==> src/rtl/apu_pkg.sv <==
// Shared constants and types for the APU frame sequencer: default step
// positions, counter width, frame mode encoding and $4017 data bit positions.
package apu_pkg;

  localparam int CNT_W_DEF = 15;

  localparam int STEP1_DEF = 3728;
  localparam int STEP2_DEF = 7456;
  localparam int STEP3_DEF = 11185;
  localparam int STEP4_DEF = 14914;
  localparam int STEP5_DEF = 18640;

  typedef enum logic {
    FRAME_4STEP = 1'b0,
    FRAME_5STEP = 1'b1
  } frame_mode_t;

  // Positions inside the 2-bit wdata bus ({mode, irq_inhibit} = $4017[7:6])
  localparam int WDATA_MODE_BIT    = 1;
  localparam int WDATA_INHIBIT_BIT = 0;

endpackage

==> src/rtl/apu_frame_step_decode.sv <==
// Combinational step decoder: turns the current step count and frame mode
// into quarter/half/IRQ hits and the end-of-frame marker.
module apu_frame_step_decode
  import apu_pkg::*;
#(
  parameter int CNT_W = CNT_W_DEF,
  parameter int STEP1 = STEP1_DEF,
  parameter int STEP2 = STEP2_DEF,
  parameter int STEP3 = STEP3_DEF,
  parameter int STEP4 = STEP4_DEF,
  parameter int STEP5 = STEP5_DEF
) (
  input  logic [CNT_W-1:0] cnt,
  input  frame_mode_t      mode,
  output logic             q_hit,
  output logic             h_hit,
  output logic             irq_hit,
  output logic             last
);

  logic atStep1;
  logic atStep2;
  logic atStep3;
  logic atStep4;
  logic atStep5;
  logic fourStep;

  assign atStep1  = (cnt == CNT_W'(STEP1));
  assign atStep2  = (cnt == CNT_W'(STEP2));
  assign atStep3  = (cnt == CNT_W'(STEP3));
  assign atStep4  = (cnt == CNT_W'(STEP4));
  assign atStep5  = (cnt == CNT_W'(STEP5));
  assign fourStep = (mode == FRAME_4STEP);

  // STEP4 is the frame end in 4-step mode; in 5-step mode it is silent and STEP5 ends the frame
  assign last    = fourStep ? atStep4 : atStep5;
  assign q_hit   = atStep1 | atStep2 | atStep3 | last;
  assign h_hit   = atStep2 | last;
  assign irq_hit = fourStep & atStep4;

endmodule

==> src/rtl/apu_frame_sequencer.sv <==
// APU frame counter: paces quarter/half-frame clocks for all channels from the
// apuclk strobe, raises the frame IRQ and handles $4017 mode/restart writes.
module apu_frame_sequencer
  import apu_pkg::*;
#(
  parameter int STEP1 = STEP1_DEF,
  parameter int STEP2 = STEP2_DEF,
  parameter int STEP3 = STEP3_DEF,
  parameter int STEP4 = STEP4_DEF,
  parameter int STEP5 = STEP5_DEF,
  parameter int CNT_W = CNT_W_DEF
) (
  input  logic       clk,
  input  logic       n_reset,
  input  logic       apuclk,
  input  logic       wr_4017,
  input  logic [1:0] wdata,
  input  logic       rd_4015,
  output logic       qframe,
  output logic       hframe,
  output logic       irq,
  output logic       mode
);

  logic [CNT_W-1:0] cnt_q;
  logic [CNT_W-1:0] cnt_d;
  logic             pending_q;
  logic             pending_d;
  frame_mode_t      mode_q;
  frame_mode_t      mode_d;
  logic             inhibit_q;
  logic             inhibit_d;
  logic             qframe_q;
  logic             qframe_d;
  logic             hframe_q;
  logic             hframe_d;
  logic             irq_q;
  logic             irq_d;

  logic qHit;
  logic hHit;
  logic irqHit;
  logic lastStep;

  apu_frame_step_decode #(
    .CNT_W (CNT_W),
    .STEP1 (STEP1),
    .STEP2 (STEP2),
    .STEP3 (STEP3),
    .STEP4 (STEP4),
    .STEP5 (STEP5)
  ) u_decode (
    .cnt     (cnt_q),
    .mode    (mode_q),
    .q_hit   (qHit),
    .h_hit   (hHit),
    .irq_hit (irqHit),
    .last    (lastStep)
  );

  always_comb begin
    cnt_d     = cnt_q;
    pending_d = pending_q;
    mode_d    = mode_q;
    inhibit_d = inhibit_q;
    qframe_d  = 1'b0;
    hframe_d  = 1'b0;
    irq_d     = irq_q;

    // A restart tick consumes the pending write instead of comparing the count
    if (apuclk) begin
      if (pending_q) begin
        cnt_d     = '0;
        pending_d = 1'b0;
        qframe_d  = (mode_q == FRAME_5STEP);
        hframe_d  = (mode_q == FRAME_5STEP);
      end else begin
        cnt_d    = lastStep ? '0 : cnt_q + 1'b1;
        qframe_d = qHit;
        hframe_d = hHit;
      end
    end

    if (wr_4017) begin
      mode_d    = frame_mode_t'(wdata[WDATA_MODE_BIT]);
      inhibit_d = wdata[WDATA_INHIBIT_BIT];
      pending_d = 1'b1;
    end

    // The set is applied after the clear so a coincident $4015 read loses
    if (rd_4015 || inhibit_d) begin
      irq_d = 1'b0;
    end
    if (apuclk && !pending_q && irqHit && !inhibit_d) begin
      irq_d = 1'b1;
    end
  end

  always_ff @(posedge clk) begin
    if (!n_reset) begin
      cnt_q     <= '0;
      pending_q <= 1'b0;
      mode_q    <= FRAME_4STEP;
      inhibit_q <= 1'b0;
      qframe_q  <= 1'b0;
      hframe_q  <= 1'b0;
      irq_q     <= 1'b0;
    end else begin
      cnt_q     <= cnt_d;
      pending_q <= pending_d;
      mode_q    <= mode_d;
      inhibit_q <= inhibit_d;
      qframe_q  <= qframe_d;
      hframe_q  <= hframe_d;
      irq_q     <= irq_d;
    end
  end

  assign qframe = qframe_q;
  assign hframe = hframe_q;
  assign irq    = irq_q;
  assign mode   = logic'(mode_q);

endmodule

==> config.mk <==
export PLATFORM = ihp-sg13g2
export DESIGN_NAME = apu_frame_sequencer
export DESIGN_NICKNAME = d
export VERILOG_FILES = /design/src/rtl/apu_pkg.sv /design/src/rtl/apu_frame_step_decode.sv /design/src/rtl/apu_frame_sequencer.sv
export SDC_FILE = /design/constraint.sdc
export NUM_CORES = 1
export LEC_CHECK = 0
export ABC_AREA = 1
export BUFFER_PORTS_ARGS = -buffer_cell sg13g2_buf_2
export CELL_PAD_IN_SITES_DETAIL_PLACEMENT = 2
export CELL_PAD_IN_SITES_GLOBAL_PLACEMENT = 2
export CORE_UTILIZATION = 40
export DETAILED_ROUTE_END_ITERATION = 8
export PLACE_DENSITY_LB_ADDON = 0.1
export SETUP_SLACK_MARGIN = 0.02
export SYNTH_ARGS = -nofsm -noshare
export SYNTH_HDL_FRONTEND = slang
export SYNTH_SLANG_ARGS = --single-unit
export TNS_END_PERCENT = 1
==> constraint.sdc <==
create_clock -name clk -period 2 [get_ports clk]
set_input_delay 0.6 -clock clk [delete_from_list [all_inputs] [get_ports clk]]
set_output_delay 0.6 -clock clk [all_outputs]
set_load 0.05 [all_outputs]
* After elaboration in Yosys (flattened, before gate mapping)
Cells that the tools add are included.
Widths: inputs -> output; s select.
** Operators by class
- Add/subtract/negate cells :: 1
- Multiplexer cells :: 10
- Equal/unequal tests :: 5
- Reduce and logical (&&, ||, !) cells :: 9
- Bitwise gates (word level) :: 6
** Operators by type and width (count)
- $eq 15x14->1 const B :: 2
- $mux 15 :: 2
- $add 15x1->15 const B :: 1
- $eq 15x12->1 const B :: 1
- $eq 15x13->1 const B :: 1
- $eq 15x15->1 const B :: 1
- $mux 1 :: 8
- $or 1x1->1 :: 4
- $reduce_bool 2->1 :: 2
- $logic_and 1x1->1 :: 3
- $logic_not 1->1 :: 2
- $reduce_and 2->1 :: 1
- $and 1x1->1 :: 1
- $logic_or 1x1->1 :: 1
- $not 1->1 :: 1
** Word-level totals
- Register bits after elaboration :: 21
- Bits of input ports :: 7
- Output and inout port bits :: 4
- Word-level logic and storage cells :: 38

* Logic depth before layout (Yosys ltp)
Gate-level depths: netlist (run 1).
- Word-level depth :: 5
- Depth in mapped cells :: 11
- Mapped depth without buffers :: 11

* Modules after synthesis
A second synthesis (run 1) with hierarchy kept.
** Unflattened totals
- Cell total of the unflattened synthesis :: 179
- Area total of the unflattened synthesis :: 2340.5 µm²
** Modules (own cells, without submodules)
- apu_frame_sequencer :: area an instance 1886.9 µm², seq. area each 1028.8 µm², cells each 124, instances 1
- apu_frame_step_decode :: area an instance 453.6 µm², seq. area each 0.0 µm², cells each 55, instances 1

* Worst setup path before layout (run 1)
No wires, ideal clock.
- Path type :: input to register
- From :: input port apuclk
- To :: register qframe_q (netlist: qframe)
- Buffers on the path :: 0
- Library setup time :: 0.118 ns
- Path slack :: 0.779 ns
- Required time :: 1.882 ns
- Arrival :: 1.103 ns
- Cell stages on the path :: 5
- Cell sequence :: inv_1 > nor2_1 > nand4_1 > a21oi_1 > nand2b_1
** On the way
- Word-level cells in the longest chain between the ends :: 1
** Ends and longest elaborated chain
- start: declaration :: RTL line apu_frame_sequencer.sv:15 : input logic apuclk,
- $reduce_and 2->1 (no source line)
- end signal: assignment :: RTL line apu_frame_sequencer.sv:113 : qframe_q <= qframe_d;
- end: declaration :: RTL line apu_frame_sequencer.sv:33 : logic qframe_q;
No other way between the ends.
A chain may end at the register's enable or synchronous reset.

* Worst setup path after layout (run 1)
Same ends and word-level chain as after synthesis.

==> results.toml, run 1 <==
[global_route]
grt_max_degree = 9
grt_usage_pct = 6.487
antenna_found_initial = 0
grt_pass1_vias = 1308
grt_pass1_wl_um = 8755
grt_overflow = 0

[yosys]
yosysUniqueCellTypes = 19
ys_warn_count = 1
synth-seq-cells = 21
syn-mean-instance-area_um2 = 13.34
syn_area_um2 = 2281
syn_inst = 171
seq_area_frac_synth_pct = 45.11

[setup_path]
critPathKind = "primary input to register"
crit_chain = "buf_2, inv_1, nor2_1, nand4_1, a21oi_1, nand2b_1"
cp_max_fo = 7
slowest_stage = "nor2_1"
worstPathRequired_ps = 2070
worst_setup_path_end_kind = "register"
max_stage_delay_ps = 300
start_kind = "primary input"
worstPathArrival_ps = 1510

[hold_path]
min_path_type = "register to register"

[final_layout]
seqCellArea_um2 = 1029
design_area_um2 = 2596
multi_input_area_um2 = 1056
syn2layout_area_growth_pct = 13.84
final_common_cell = "nand2_1"
final_nets = 216
final_cell_mix = "nand2_1 (34), inv_1 (32), nor2_1 (21), dfrbpq_1 (21), tiehi (21)"
drive_above_1_share_pct = 9.524
diodes = 0
nFillCells = 383

[run_status]
status = "finished, final reports clean"

[drt]
wl_metal3_um = 2067
drt_iter0_drc = 144
vias = 1227
wire_per_inst_um = 24.91
wl_metal4_um = 258
metal2Wirelength_um = 2905
drcViolationCount = 0
viasPerCell = 5.843
routed_wl_um = 5231
antenna_left = 0
dr.pass1.iters = 4

[floorplanning]
die_area_um2 = 12210
std_cell_rows = 19
initial_core_util_pct = 42.41
die_h_um = 110.5
die_x_um = 110.5
core-area_um2 = 5378
tapCellCount = 0
io_pins = 11

[clock_tree]
clk_latency_ps = 190
path_clk_slew_ps = 40
cts_setup_buffers = 0
root_buffer = "buf_4"
cts_buffers = 5
cts_resized = 0
clock_path_buffers = 2
ctsHoldBuffers = 0
cts.sinks = 21
tritoncts = "built"
cts_max_level = 2

[power_and_ir_drop]
ir_drop_v = 0.005625
leakagePower_nw = 172.3
cellPowerDensity_nw_per_um2 = 316.8

[sta]
timing.final.crit_period_ps = 1437
setup-tns-final_ps = 0
finalSetupViolCount = 0
rsz0062_at_grt = "false"
finalCritPeriodShare_pct = 71.84
finalHoldViolations = 0
drv_slew = 0
skew_ps = 5.939
drv_fanout = 0
worst_slew_pin_slew_ps = 328.7
slew-limit-headroom_pct = 86.89
max_freq_ghz = 0.6960

[placed_design]
port-buffer-count = 10
hpwl_um = 4155
place_area_um2 = 2508
gp_congestion = 0.4663

[run]
cap_violations = 0
metal layers:
layer | global-route usage, % | share of wire, % | vias to the layer above
Metal3 | 9.163 | 40 | 43
Metal4 | 0.07883 | 4.9 | 0
Metal2 | 17.86 | 56 | 547
Metal1 | - | - | 637
Metal5 | 0 | 0 | -
synth_stat cells, drive strengths merged:
| master | instances | area share, % |
|---|---|---|
| nand2 | 34 | 11 |
| inv | 29 | 6.9 |
| dfrbpq | 21 | 45 |
| nor2 | 21 | 6.7 |
| nand3 | 12 | 4.8 |
| a21oi | 11 | 4.4 |
| nor3 | 9 | 5.2 |
| a22oi | 8 | 3.8 |
| o21ai | 7 | 2.8 |
| nand4 | 4 | 1.9 |
| a221oi | 3 | 1.9 |
| nor2b | 3 | 1.2 |
| nor4 | 3 | 1.4 |
| buf | 2 | 1.4 |
| nand2b | 2 | 0.80 |
| tiehi | 1 | 0.32 |
| xnor2 | 1 | 0.64 |
final timing paths:
| path | startpoint | end | slack (ps) | cells past startpoint |
|---|---|---|---|---|
| max reg2reg | cnt_q[1]$_SDFFE_PN0P_ | cnt_q[14]$_SDFFE_PN0P_ | 570 | 8 |
| min | cnt_q[12]$_SDFFE_PN0P_ | cnt_q[12]$_SDFFE_PN0P_ | 320 | 2 |
| max | apuclk | qframe$_SDFF_PN0_ | 560 | 6 |
| min reg2reg | cnt_q[12]$_SDFFE_PN0P_ | cnt_q[12]$_SDFFE_PN0P_ | 320 | 2 |
report_power, final:
group	total, W	internal (W)	switching (W)
Sequential	0.000579	0.000575	0.00000407
Combinational	0.0000480	0.0000127	0.0000353
Clock	0.000196	0.0000967	0.0000988
cell type report:
| type | instances | share of cell area [%] |
|---|---|---|
| clock inverters | 3 | 0.6289 |
| tie cells | 21 | 5.870 |
| flip-flops and latches | 21 | 39.62 |
| clock buffers | 5 | 2.795 |
| multi-input cells | 118 | 40.67 |
| inverters | 29 | 6.080 |
| repair buffers | 13 | 4.333 |
state kept, by name, summed over array words and instances, names as in the netlist:
register	count
cnt_q	15
hframe	1
mode	1
irq	1
inhibit_q	1
qframe	1
pending_q	1
critical path: cells and delay by family:
family | cells | cell delay (ps)
buf+inv | 2 | 210
compound gates | 1 | 90
simple gates | 3 | 600
metrics by stage:
stage               hold WS [ps]  cells  utilization [%]  power [W]  setup WS [ps]
floorplan                  288.2    191                -  0.0006165          779.0
global placement           305.1    202            46.63  0.0006310          448.7
detailed placement         309.4    202            46.63  0.0006333          399.7
CTS                        335.5    210            48.28  0.0008311          566.1
global route               357.3    210            48.28  0.0008542          394.8
finish                     324.1    210            48.28  0.0008225          563.2
cell families after synthesis:
logic type / after synthesis / share of synthesized area, %
AND/OR/NAND/NOR: 88 / 32.78
other: 1 / 0.3183
buffers and inverters: 31 / 8.275
AO/OA/AOI/OAI: 29 / 12.88
XOR/XNOR: 1 / 0.6365
flip-flops: 21 / 45.11
Note: power is estimated with default switching activity, not from simulation.
==> run 2, diff against run 1 <==
CORE_UTILIZATION = 37   (was 40)
clock period = 1.45 ns   (was 2 ns; I/O delays follow)
==> results.toml, run 2 (synthesis gave the netlist of run 1 again) <==
[setup_path]
cp_max_fo = 5
worst_setup_path_end_kind = "register"
start_kind = "register"
regToRegSetupSlack_ps = 140
worstPathArrival_ps = 1380
worstPathRequired_ps = 1520
critPathKind = "register to register"

[placed_design]
port-buffer-count = 10
gp_congestion = 0.4719
place_area_um2 = 2558
dp.cells = 209
hpwl_um = 4220

[floorplanning]
io_pins = 11
die_area_um2 = 12880
std_cell_rows = 20
tapCellCount = 0
core-area_um2 = 5915
die_x_um = 113.5
die_h_um = 113.5
initial_core_util_pct = 38.56

[sta]
finalCritPeriodShare_pct = 90.25
skew_ps = 2.205
drv_fanout = 0
slew-limit-headroom_pct = 91.58
drv_slew = 0
max_freq_ghz = 0.7642
whs_ps = 321.7
finalHoldViolations = 0
finalSetupViolCount = 0
timing.final.crit_period_ps = 1309
setup-tns-final_ps = 0
rsz0062_at_grt = "true"
worst_slew_pin_slew_ps = 211.1

[drt]
metal2Wirelength_um = 2878
antenna_left = 0
vias = 1262
dr.pass1.iters = 4
routed_wl_um = 5229
drt_iter0_drc = 69
wl_metal3_um = 2240
drcViolationCount = 0
wire_per_inst_um = 23.88
viasPerCell = 5.763
wl_metal4_um = 110

[global_route]
grt_max_degree = 9
grt_pass1_vias = 1298
grt_usage_pct = 6.074
grt_pass1_wl_um = 8438
antenna_found_initial = 0
grt_overflow = 0

[clock_tree]
cts_buffers = 5
cts_max_level = 2
tritoncts = "built"
clock_path_buffers = 2
clk_latency_ps = 190
root_buffer = "buf_4"
cts.sinks = 21
path_clk_slew_ps = 40

[final_layout]
final_nets = 225
largest_register_ffs = 15
final_util_pct = 45.03
final_common_cell = "nand2_1"
drive_above_1_share_pct = 9.589
syn2layout_area_growth_pct = 16.79
final_cell_mix = "nand2_1 (34), inv_1 (32), nor2_1 (21), dfrbpq_1 (21), tiehi (21)"
final_cells = 219
diodes = 0
largest-register = "cnt_q"
design_area_um2 = 2664

[hold_path]
min_path_type = "register to register"

[power_and_ir_drop]
cellPowerDensity_nw_per_um2 = 426.7
leakagePower_nw = 202.2
ir_drop_v = 0.003525

[run]
cap_violations = 0

[run_status]
status = "finished, final reports clean"
run 2: changes by cell type in the layout (fill, tap and decap cells not counted), sizes merged:
| cell | before | now |
|---|---|---|
| buf | 18 | 27 |
run 2: per-stage QoR:
stage          total power (W)  setup WS (ps)
2_1_floorplan        0.0008504          349.6
3_3_place_gp         0.0008728          179.5
3_5_place_dp         0.0008753          124.3
4_1_cts               0.001145          141.2
5_1_grt               0.001182          13.75
6_report              0.001137          141.4
run 2: path summary, 6_finish.rpt:
| check | from | to | cells after the start |
|---|---|---|---|
| setup / recovery | cnt_q[1]$_SDFFE_PN0P_ | cnt_q[11]$_SDFFE_PN0P_ | 8 |
| hold / removal | cnt_q[12]$_SDFFE_PN0P_ | cnt_q[12]$_SDFFE_PN0P_ | 2 |
| setup reg to reg | cnt_q[1]$_SDFFE_PN0P_ | cnt_q[11]$_SDFFE_PN0P_ | 8 |
| hold reg to reg | cnt_q[12]$_SDFFE_PN0P_ | cnt_q[12]$_SDFFE_PN0P_ | 2 |
run 2: per-layer routing:
layer,GRT usage (%),vias to the layer above,part of all wire [%]
Metal1,-,661,-
Metal2,16.05,579,55
Metal3,9.078,22,43
Metal4,0,0,2.1
Metal5,0,-,0
run 2: repair_timing:
item | in CTS | in global routing
resized for setup | 0 | 0
endpoints found under the hold margin | 0 | 0
setup buffers | 0 | 2
hold buffers | 0 | 0
endpoints found under the setup margin | 0 | 2
run 2: report_power, final:
part           switching [W]  internal, W  total (W)
logic              0.0000504    0.0000190  0.0000694
registers         0.00000461     0.000793   0.000797
clock network       0.000136     0.000133   0.000270
total               0.000191     0.000945    0.00114
run 2: layout make-up:
class                   instances  area (um^2)
tie cells                      21        152.4
clock buffers                   5        72.58
repair buffers                 22        179.6
multi-input cells             118         1056
clock inverters                 3        16.33
flip-flops and latches         21         1029
fillers                       425         3251
inverters                      29        157.9
run 2: critical path, stage by stage (launching register included):
cell and delay (ps):
dfrbpq_1 230, nand2_1 130, nor3_2 150, nand4_1 180, nor3_2 160, inv_1 110
nor2_1 110, a22oi_1 80, nor2b_1 60
==> run 3, diff against run 2 <==
CELL_PAD_IN_SITES_DETAIL_PLACEMENT = 1   (was 2)
CELL_PAD_IN_SITES_GLOBAL_PLACEMENT = 1   (was 2)
CORE_UTILIZATION = 45   (was 37)
==> results.toml, run 3 (synthesis gave the netlist of run 1 again) <==
[setup_path]
regToRegSetupSlack_ps = 150
worstPathArrival_ps = 1380
worst_setup_path_end_kind = "register"
worstPathRequired_ps = 1530
cp_max_fo = 5
r2r_end = "cnt_q[14]$_SDFFE_PN0P_"
timing.rr.start = "cnt_q[1]$_SDFFE_PN0P_"
start_kind = "register"
r2r_cells = 9
critPathKind = "register to register"

[final_layout]
diodes = 0
final_common_cell = "nand2_1"
drive_above_1_share_pct = 11.01
final_cell_mix = "nand2_1 (33), inv_1 (32), nor2_1 (21), dfrbpq_1 (21), tiehi (21)"
syn2layout_area_growth_pct = 16.79
final_cells = 218
final_nets = 224
largest-register = "cnt_q"
largest_register_ffs = 15
nFillCells = 359

[global_route]
grt_pass1_wl_um = 7876
grt_max_degree = 9
antenna_found_initial = 0
grt_pass1_vias = 1303
grt_usage_pct = 6.442
grt_overflow = 0

[clock_tree]
clock_path_buffers = 2
cts_buffers = 5
ctsHoldBuffers = 0
path_clk_slew_ps = 50
clk_latency_ps = 200
root_buffer = "buf_4"
cts_max_level = 2
cts.sinks = 21
tritoncts = "built"

[drt]
drcViolationCount = 0
vias = 1238
routed_wl_um = 4661
viasPerCell = 5.679
antenna_left = 0
wire_per_inst_um = 21.38
drt_iter0_drc = 47
dr.pass1.iters = 4

[floorplanning]
core-area_um2 = 4801
io_pins = 11
die_area_um2 = 11280
initial_core_util_pct = 47.51
tapCellCount = 0
die_h_um = 106.2
std_cell_rows = 18
die_x_um = 106.2

[sta]
finalHoldViolations = 0
timing.final.ws_setup_ps = 150.7
finalSetupViolCount = 0
slew-limit-headroom_pct = 92.14
timing.final.crit_period_ps = 1299
rsz0062_at_grt = "true"
finalCritPeriodShare_pct = 89.61
setup-tns-final_ps = 0
worst_slew_pin_slew_ps = 197.1
skew_ps = 5.743
drv_slew = 0
max_freq_ghz = 0.7696
drv_fanout = 0

[hold_path]
holdPathEnd = "cnt_q[12]$_SDFFE_PN0P_"
hp-start = "cnt_q[12]$_SDFFE_PN0P_"
min_path_type = "register to register"
hold_path_depth = 2

[run_status]
status = "finished, final reports clean"

[power_and_ir_drop]
power_w = 0.001140
cellPowerDensity_nw_per_um2 = 428.0
ir_drop_v = 0.003438
leakagePower_nw = 118.1

[placed_design]
dp.cells = 207
post-place-ws_ps = 137.6
gp_congestion = 0.4743
port-buffer-count = 10
hpwl_um = 3780

[run]
cap_violations = 0
[run 3: stage by stage]
step	utilization, %	hold WS [ps]	area (um^2)
floorplan	-	288.2	2426
global route	55.48	350.1	2664
detailed placement	53.02	319.7	2546
global placement	53.02	312.4	2546
finish	55.48	328.4	2664
CTS	54.88	335.3	2635
[run 3: power by group]
part           internal, W  switching (W)  total [W]
clock             0.000133       0.000138   0.000272
combinational    0.0000208      0.0000502  0.0000711
sequential        0.000793     0.00000425   0.000797
total             0.000947       0.000193    0.00114
[run 3: worst max-delay path by stage]
stage                           from                endpoint  slack, ps  cells after the start
3_3_place_gp                  apuclk  cnt_q[14]$_SDFFE_PN0P_        160                      7
6_report       cnt_q[1]$_SDFFE_PN0P_  cnt_q[14]$_SDFFE_PN0P_        150                      9
3_5_place_dp                  apuclk  cnt_q[14]$_SDFFE_PN0P_        140                      7
5_1_grt        cnt_q[9]$_SDFFE_PN0P_       qframe$_SDFF_PN0_         30                     10
4_1_cts        cnt_q[9]$_SDFFE_PN0P_  cnt_q[14]$_SDFFE_PN0P_        140                     11
2_1_floorplan      mode$_SDFFE_PN0P_  cnt_q[14]$_SDFFE_PN0P_        350                     10
[run 3: per-layer routing]
metal | global-route usage (%) | routed length, um | vias to the layer above
Metal5 | 0 | 0 | -
Metal4 | 0.3487 | 142 | 0
Metal3 | 10.22 | 2032 | 17
Metal2 | 15.91 | 2486 | 565
Metal1 | - | - | 656
[run 3: layout make-up]
| type | count | area (um^2) | area share, % |
|---|---|---|---|
| Inverter | 29 | 157.9 | 5.926 |
| Multi-Input combinational cell | 118 | 1060 | 39.78 |
| Clock buffer | 5 | 72.58 | 2.725 |
| Tie cell | 21 | 152.4 | 5.722 |
| Timing Repair Buffer | 21 | 176.0 | 6.608 |
| Clock inverter | 3 | 16.33 | 0.6131 |
| Sequential cell | 21 | 1029 | 38.62 |
[run 3: repair_timing]
item                                    CTS  global route
setup buffers                             0             3
endpoints found under the setup margin    0             3
gates resized for setup                   0             1
hold endpoints to repair                  0             0
[run 3: worst max-delay path: stages, from the launching register on]
cell and delay [ps]:
dfrbpq_1 230, nand3_1 190, nor3_2 150, nand4_1 140, buf_2 120, nor3_2 100, nand3_1 90, nand2_1 60
nand2_1 50, nor2_1 50
